[config.mk]
export PLATFORM = ihp-sg13g2
export DESIGN_NAME = fwd_hazard_ctrl
export DESIGN_NICKNAME = d
export VERILOG_FILES = /design/src/rtl/fwd_hazard_ctrl.sv
export SDC_FILE = /design/constraint.sdc
export NUM_CORES = 1
export LEC_CHECK = 0
export ABC_AREA = 0
export BUFFER_PORTS_ARGS = -buffer_cell sg13g2_buf_1
export CORE_MARGIN = 25
export CORE_UTILIZATION = 30
export CTS_CLUSTER_DIAMETER = 80
export DETAILED_ROUTE_END_ITERATION = 16
export GPL_TIMING_DRIVEN = 0
export PLACE_DENSITY_LB_ADDON = 0.3
export SYNTH_ARGS = -nofsm -noshare
export SYNTH_HDL_FRONTEND = slang
export SYNTH_SLANG_ARGS = --single-unit
[constraint.sdc]
create_clock -name clk -period 2.45 [get_ports clk]
set_input_delay 0.1225 -clock clk [delete_from_list [all_inputs] [get_ports clk]]
set_output_delay 0.1225 -clock clk [all_outputs]
set_load 0.01 [all_outputs]
[src/rtl/fwd_hazard_ctrl.sv]
// EX forwarding selects and load-use stall/bubble over a DEPTH-deep shadow pipe; selects/bubble registered (1 cycle), stall combinational.
// No handshake: stall is the only backpressure. HAZARD_STATS_EN adds saturating stall_cnt/flush_cnt outputs.
module fwd_hazard_ctrl #(
  parameter int ADDR_W     = 5,
  parameter int DEPTH      = 2,
  parameter int LOAD_READY = 2,
  localparam int SEL_W     = $clog2(DEPTH + 1)
) (
  input  logic              clk,
  input  logic              rst_n,
  input  logic              id_valid,
  input  logic [ADDR_W-1:0] id_rs,
  input  logic [ADDR_W-1:0] id_rt,
  input  logic              id_reg_wr,
  input  logic              id_mem_rd,
  input  logic [ADDR_W-1:0] id_wr_addr,
  input  logic              ex_flush,
  output logic [SEL_W-1:0]  fwd_a,
  output logic [SEL_W-1:0]  fwd_b,
  output logic              stall,
  output logic              bubble
`ifdef HAZARD_STATS_EN
  ,
  output logic [15:0]       stall_cnt,
  output logic [15:0]       flush_cnt
`endif
);

  typedef struct packed {
    logic              valid;
    logic              wr;
    logic              ld;
    logic [ADDR_W-1:0] addr;
  } entry_t;

  typedef enum logic {ST_RUN, ST_STALL} state_t;

  // Only entries that can still be forwarded from are kept; the oldest
  // stage has no consumer and simply falls off.
  entry_t           pipe_q [DEPTH];
  entry_t           ex_entry;
  state_t           state, state_nxt;
  logic [SEL_W-1:0] sel_a, sel_b;
  logic             late_a, late_b;
  logic             hazard;
  logic             kill;

  function automatic logic is_writer(input entry_t e);
    return e.valid && e.wr && (e.addr != '0);
  endfunction

  // Scan oldest to youngest so the youngest producer overrides.
  always_comb begin
    sel_a  = '0;
    sel_b  = '0;
    late_a = 1'b0;
    late_b = 1'b0;
    for (int j = DEPTH - 1; j >= 0; j--) begin
      if (is_writer(pipe_q[j]) && (pipe_q[j].addr == id_rs)) begin
        sel_a  = SEL_W'(j + 1);
        late_a = pipe_q[j].ld && ((j + 1) < LOAD_READY);
      end
      if (is_writer(pipe_q[j]) && (pipe_q[j].addr == id_rt)) begin
        sel_b  = SEL_W'(j + 1);
        late_b = pipe_q[j].ld && ((j + 1) < LOAD_READY);
      end
    end
  end

  always_comb begin
    hazard = id_valid && (late_a || late_b);
    stall  = rst_n && hazard && !ex_flush;
    kill   = ex_flush || stall;
    ex_entry = '0;
    if (!kill) begin
      ex_entry.valid = id_valid;
      ex_entry.wr    = id_reg_wr;
      ex_entry.ld    = id_mem_rd;
      ex_entry.addr  = id_wr_addr;
    end
  end

  always_ff @(posedge clk or negedge rst_n) begin
    if (!rst_n) begin
      for (int k = 0; k < DEPTH; k++) pipe_q[k] <= '0;
      fwd_a  <= '0;
      fwd_b  <= '0;
      bubble <= 1'b0;
    end else begin
      pipe_q[0] <= ex_entry;
      for (int k = 1; k < DEPTH; k++) pipe_q[k] <= pipe_q[k-1];
      fwd_a  <= kill ? '0 : sel_a;
      fwd_b  <= kill ? '0 : sel_b;
      bubble <= kill;
    end
  end

  always_ff @(posedge clk or negedge rst_n) begin
    if (!rst_n) state <= ST_RUN;
    else        state <= state_nxt;
  end

  always_comb begin
    state_nxt = state;
    case (state)
      ST_RUN:   if (stall)  state_nxt = ST_STALL;
      ST_STALL: if (!stall) state_nxt = ST_RUN;
      default:  state_nxt = ST_RUN;
    endcase
    if (ex_flush) state_nxt = ST_RUN;
  end

  // A stall edge always leaves a NOP in EX.
  always_ff @(posedge clk) begin
    if (rst_n && (state == ST_STALL)) assert (bubble && !pipe_q[0].valid);
  end

`ifdef HAZARD_STATS_EN
  always_ff @(posedge clk or negedge rst_n) begin
    if (!rst_n) begin
      stall_cnt <= '0;
      flush_cnt <= '0;
    end else begin
      if (stall && (stall_cnt != 16'hFFFF))    stall_cnt <= stall_cnt + 16'd1;
      if (ex_flush && (flush_cnt != 16'hFFFF)) flush_cnt <= flush_cnt + 16'd1;
    end
  end
`endif

endmodule

==> flow_metrics.env, run 1 <==
export IMPL_outcome="completed"
export IMPL_holdWs_ns=0.0777
export IMPL_crit_fanout=8
export IMPL_crit_path_start_kind="primary input"
export IMPL_gp_congestion=0.495
export IMPL_grt_pass1_vias=665
export IMPL_drt_iter0_markers=7
export IMPL_cts_tree="built"
export IMPL_post_route_min_period_ns=1.26
export IMPL_timing_final_hold_violations=0
export IMPL_antenna_cells=0
export IMPL_pin_count=27
export IMPL_num_nets_final=146
export IMPL_synth_area_mm2=0.00168
export IMPL_p_int_w=0.000550
export IMPL_drt_pass1_iter_count=2
export IMPL_leakage_nw=216
export IMPL_max_cap_violations=0
export IMPL_ys_warn_count=1
export IMPL_die_h_um=125
export IMPL_min_path_type="primary input to flip-flop"
export IMPL_synthTopCellsByArea="dfrbpq_1, xor2_1, xnor2_1"
export IMPL_vias_per_cell=5.13
export IMPL_track_usage_pct=2.64
export IMPL_min_from="id_wr_addr[3]"
export IMPL_min_path_cells=3
export IMPL_final_setup_tns_ns=0
export IMPL_drv_fanout=0
export IMPL_die_x_um=125
export IMPL_grt_overflow=0
export IMPL_ant_nets=0
export IMPL_cp_common_cell="buf_1"
export IMPL_std_cell_rows=19
export IMPL_pwr_share_clk_pct=21.5
export IMPL_cts_sinks=20
export IMPL_grt_first_pass_wirelength_mm=4.19
export IMPL_finalSetupViolations=0
export IMPL_skew_ns=0.00194
export IMPL_cts_buffer_depth=2
export IMPL_layout_drive_gt1_share_pct=7.32
export IMPL_tapCellCount=0
export IMPL_tightest_slew_ns=0.200
export IMPL_p_per_area_mw_per_mm2=327
export IMPL_reg2reg_slack_ns=1.31
export IMPL_rsz0062_at_grt="false"
export IMPL_synth_top_area_share_pct=58.4
export IMPL_final_common_cell="buf_1"
export IMPL_cts_root_buf="buf_4"
export IMPL_portBuffers=26
export IMPL_synth_distinct_cells=17
export IMPL_synth_nets=109
export IMPL_die_area_mm2=0.0156
export IMPL_core_mm2=0.00531
export IMPL_postCtsSetupBuffers=0
export IMPL_critical_path_class="primary input to flip-flop"
export IMPL_holdBufCountCts=0
export IMPL_cts_resized=0
export IMPL_htreeDepth=2
export IMPL_initial_core_util_pct=31.6
export IMPL_r2r_start="pipe_q[10]"
export IMPL_endpoint_kind="flip-flop"
export IMPL_slowest_stage="and4_2"
export IMPL_grt_start_max_net_pins=9
export IMPL_cts_buffers=5
export IMPL_cts_clk_slew_worst_paths_ns=0.04
export IMPL_ir_worst_vdd_uv=2240
export IMPL_yosysSeqAreaShare_pct=58.4
export IMPL_drc=0
export IMPL_fin_crit_sh_pct=51.6
export IMPL_drv_slew=0
export IMPL_antenna_found_initial=0
export IMPL_worstPathArrival_ns=1.33
export IMPL_timing_fmax_ghz=0.791
export IMPL_cp_required_ns=2.52
export IMPL_dp_hpwl_mm=2.40
export IMPL_postRouteWirelength_mm=2.77
export IMPL_reg2reg_depth=7
export IMPL_areaGrowthSynthToFinish_pct=17.3
export IMPL_min_to="pipe_q[11]"
export IMPL_r2r_end="pipe_q[13]"
export IMPL_clk_latency_ns=0.18
export IMPL_synth_seq_cells=20
export IMPL_crit_chain="buf_1, buf_1, buf_1, and4_2, nand2_1, o21ai_1, buf_4, buf_1, nor2_1"
export IMPL_power_w=0.000643
export IMPL_yosys_area_top_type="dfrbpq_1"
export IMPL_slew_headroom_pct=92.0
export IMPL_seqPwrFrac_pct=71.4
export IMPL_switching_share_pct=14.5
export IMPL_routedWlPerCell_um=22.6
export IMPL_synth_cells=88
export IMPL_vias=631
export IMPL_syn_avg_cell_area_um2=19.1
export IMPL_p_sw_w=0.0000931
export IMPL_cp_slowest_stage_delay_ns=0.26
export IMPL_fin_util_pct=37.0
export IMPL_power_frac_comb_pct=7.1
export IMPL_final_cell_mix="buf_1, dfrbpq_1, xor2_1"
## power groups by stage
stage	Combinational (W)	Clock, W	Sequential, W
3_5_place_dp	0.0000462	0	0.000464
6_report	0.0000458	0.000138	0.000460
2_1_floorplan	0.0000261	0	0.000463
4_1_cts	0.0000464	0.000143	0.000459
5_1_grt	0.0000518	0.000153	0.000460
3_3_place_gp	0.0000442	0	0.000464
## synthesized netlist by cell type
| cell type | number |
|---|---|
| buf_4 | 1 |
| and4_2 | 1 |
| inv_1 | 12 |
| xor2_1 | 14 |
| a21oi_1 | 3 |
| nand2b_1 | 1 |
| and4_1 | 1 |
| nand2_1 | 2 |
| nor2_1 | 11 |
| nor4_1 | 2 |
| a22oi_1 | 1 |
| xnor2_1 | 6 |
| o21ai_1 | 1 |
| nor3_1 | 4 |
| dfrbpq_1 | 20 |
| nor3_2 | 2 |
| nand3_1 | 6 |
## layer usage
layer   wire, um  up-vias  track usage, %
Metal1         -      372               -
Metal2      1580      253            6.70
Metal3      1180        6            4.15
Metal4        11        0               0
Metal5         0        -               0
## worst max-delay path by stage
| stage | slack (ns) | to | start | cells past startpoint |
|---|---|---|---|---|
| 6_report | 1.19 | pipe_q[13] | rst_n | 9 |
| 5_1_grt | 1.04 | pipe_q[9] | rst_n | 9 |
| 4_1_cts | 1.17 | pipe_q[13] | rst_n | 9 |
| 3_5_place_dp | 0.98 | pipe_q[13] | rst_n | 9 |
| 3_3_place_gp | 1.10 | pipe_q[8] | rst_n | 6 |
| 2_1_floorplan | 1.57 | pipe_q[10] | pipe_q[10] | 6 |
## sequential cells by signal, indices dropped and copies added (netlist names)
name / flops
bubble: 1
pipe_q: 15
fwd_b: 2
fwd_a: 2
## critical path, delay by kind of cell
family	cells	cell delay, ns
simple gates	3	0.40
compound gates	1	0.10
buf+inv	5	0.71
## metrics by stage
| stage | area (um2) | setup WS, ns | instances |
|---|---|---|---|
| after CTS | 1970 | 1.17 | 123 |
| final | 1970 | 1.19 | 123 |
| after global routing | 1970 | 1.04 | 123 |
| after detailed placement | 1890 | 0.980 | 118 |
| after global placement | 1870 | 1.10 | 114 |
| after floorplan | 1680 | 1.57 | 88 |
## cell families (layout without fill, tap and decap cells)
logic type | count (synthesis) | after routing | synth area share [%]
AOI/OAI and AO/OA | 5 | 5 | 2.81
buffers and inverters | 13 | 48 | 4.76
xor gates and xnor gates | 20 | 20 | 17.3
and+or+nand+nor | 30 | 30 | 16.7
DFF | 20 | 20 | 58.4
## final cells by class
| type | count | area [um2] |
|---|---|---|
| fill | 344 | 3340 |
| sequential | 20 | 980 |
| multi-input combinational | 55 | 617 |
| timing repair buffer | 30 | 218 |
| clock buffer | 5 | 72.6 |
| inverter | 12 | 65.3 |
| buffer | 1 | 14.5 |
Note: power is estimated with default switching activity, not from simulation.
==> run 2: changes to the inputs <==
clock period = 1.3 ns   (was 2.45 ns; I/O delays follow)
==> run 2 against run 1 <==
Die area stayed put. Sequential cell count did not move. Combinational power increased by 89%. Critical path depth decreased by 2. Clock skew barely moved. Sequential power rose by 88%. Global-route usage unchanged. Via count decreased by 0.32%. Critical endpoint unchanged. Highest routed layer unchanged.
==> flow_metrics.env, run 2 (same netlist as run 1, synthesis figures left out) <==
export IMPL_top_register="pipe_q"
export IMPL_p_int_w=0.00104
export IMPL_antenna_found_initial=0
export IMPL_pwr_share_clk_pct=21.4
export IMPL_grt_first_pass_wirelength_mm=4.19
export IMPL_drv_fanout=0
export IMPL_drt_iter0_markers=7
export IMPL_min_to="pipe_q[14]"
export IMPL_layout_drive_gt1_share_pct=8.13
export IMPL_outcome="completed"
export IMPL_p_sw_w=0.000175
export IMPL_regArea_um2=980
export IMPL_largestRegisters="pipe_q x15, fwd_a x2, fwd_b x2"
export IMPL_vias=629
export IMPL_timing_final_hold_violations=0
export IMPL_crit_fanout=8
export IMPL_die_x_um=125
export IMPL_dp_hpwl_mm=2.40
export IMPL_crit_path_start_kind="flip-flop"
export IMPL_grt_overflow=0
export IMPL_max_cap_violations=0
export IMPL_reg2reg_depth=7
export IMPL_tapCellCount=0
export IMPL_fillCellCount=344
export IMPL_areaGrowthSynthToFinish_pct=17.4
export IMPL_cts_tree="built"
export IMPL_fin_area_mm2=0.00197
export IMPL_cts_buffer_depth=2
export IMPL_ant_nets=0
export IMPL_drv_slew=0
export IMPL_r2r_start="pipe_q[10]"
export IMPL_seqPwrFrac_pct=71.5
export IMPL_p_per_area_mw_per_mm2=616
export IMPL_num_nets_final=146
export IMPL_gp_congestion=0.495
export IMPL_timing_fmax_ghz=0.875
export IMPL_die_h_um=125
export IMPL_htreeDepth=2
export IMPL_skew_ns=0.00151
export IMPL_reg2reg_slack_ns=0.16
export IMPL_metal3WireLength_mm=1.18
export IMPL_min_from="id_reg_wr"
export IMPL_switching_share_pct=14.4
export IMPL_place_area_mm2=0.00189
export IMPL_postCtsSetupBuffers=0
export IMPL_std_cell_rows=19
export IMPL_die_area_mm2=0.0156
export IMPL_wl_metal4_um=11
export IMPL_cp_required_ns=1.37
export IMPL_track_usage_pct=2.64
export IMPL_multi_input_area_um2=617
export IMPL_portBuffers=26
export IMPL_fin_crit_sh_pct=87.9
export IMPL_grt_start_max_net_pins=9
export IMPL_routedWlPerCell_um=22.6
export IMPL_slew_headroom_pct=92.1
export IMPL_endpoint_kind="flip-flop"
export IMPL_leakage_nw=216
export IMPL_pin_count=27
export IMPL_clk_latency_ns=0.18
export IMPL_cts_sinks=20
export IMPL_holdWs_ns=0.0200
export IMPL_cts_buffers=5
export IMPL_r2r_end="pipe_q[13]"
export IMPL_wl_metal2_mm=1.58
export IMPL_fin_util_pct=37.1
export IMPL_critical_path_class="flip-flop to flip-flop"
export IMPL_finalSetupViolations=0
export IMPL_drt_pass1_iter_count=3
export IMPL_core_mm2=0.00531
export IMPL_tightest_slew_ns=0.198
export IMPL_postRouteWirelength_mm=2.77
export IMPL_vias_per_cell=5.11
export IMPL_post_route_min_period_ns=1.14
export IMPL_ir_worst_vdd_uv=4220
export IMPL_min_path_type="primary input to flip-flop"
export IMPL_final_cell_mix="buf_1, dfrbpq_1, xor2_1"
export IMPL_cts_clk_slew_worst_paths_ns=0.04
export IMPL_antenna_cells=0
export IMPL_drc=0
export IMPL_grt_pass1_vias=665
export IMPL_final_common_cell="buf_1"
export IMPL_rsz0062_at_grt="false"
export IMPL_initial_core_util_pct=31.6
export IMPL_min_path_cells=3
export IMPL_largest_reg_flops=15
export IMPL_cts_root_buf="buf_4"
export IMPL_worstPathArrival_ns=1.21
export IMPL_power_frac_comb_pct=7.1
-- run 2: power by group through the flow --
stage / Sequential (W) / Clock, W / Combinational [W]
floorplan: 0.000872 / 0 / 0.0000492
global placement: 0.000874 / 0 / 0.0000833
detailed placement: 0.000875 / 0 / 0.0000870
CTS: 0.000866 / 0.000269 / 0.0000874
global route: 0.000868 / 0.000288 / 0.0000978
finish: 0.000866 / 0.000259 / 0.0000866
-- run 2: what timing repair did --
item | in CTS | in global routing
endpoints found under the setup margin | 0 | 8
hold buffers | 0 | 0
resized for setup | 0 | 1
-- run 2: metal layers --
metal	track usage, %	part of all wire [%]	vias to the layer above
Metal5	0	0	-
Metal2	6.70	57	251
Metal4	0	0.40	0
Metal3	4.15	42	6
Metal1	-	-	372
-- run 2: final cells by class --
type                    instances  share of cell area, %
clock buffers                   5                   3.69
flip-flops and latches         20                   49.8
plain buffers                   1                  0.737
repair buffers                 30                   11.2
multi-input cells              55                   31.3
inverters                      12                   3.32
-- run 2: per-stage QoR --
stage	worst slack, ns	cells	total power [W]	TNS (ns)
floorplan	0.424	88	0.000921	0
global placement	0.00351	114	0.000957	0
detailed placement	-0.112	118	0.000962	-0.877
CTS	0.0788	123	0.00122	0
global route	0.0301	123	0.00125	0
finish	0.157	123	0.00121	0
-- run 2: critical path, stage by stage (launching register included) --
cell      delay, ns
dfrbpq_1       0.22
xor2_1         0.13
nor3_2         0.13
a22oi_1        0.13
o21ai_1        0.12
buf_4          0.11
buf_1          0.14
nor2_1         0.06
-- run 2: how the worst max path moves through the flow --
stage	start	end	slack (ns)	depth (start not counted)
floorplan	pipe_q[10]	pipe_q[10]	0.42	6
global placement	rst_n	pipe_q[8]	0.004	6
detailed placement	rst_n	pipe_q[13]	-0.11	9
CTS	rst_n	pipe_q[13]	0.08	9
global route	pipe_q[9]	pipe_q[9]	0.03	7
finish	pipe_q[10]	pipe_q[13]	0.16	7
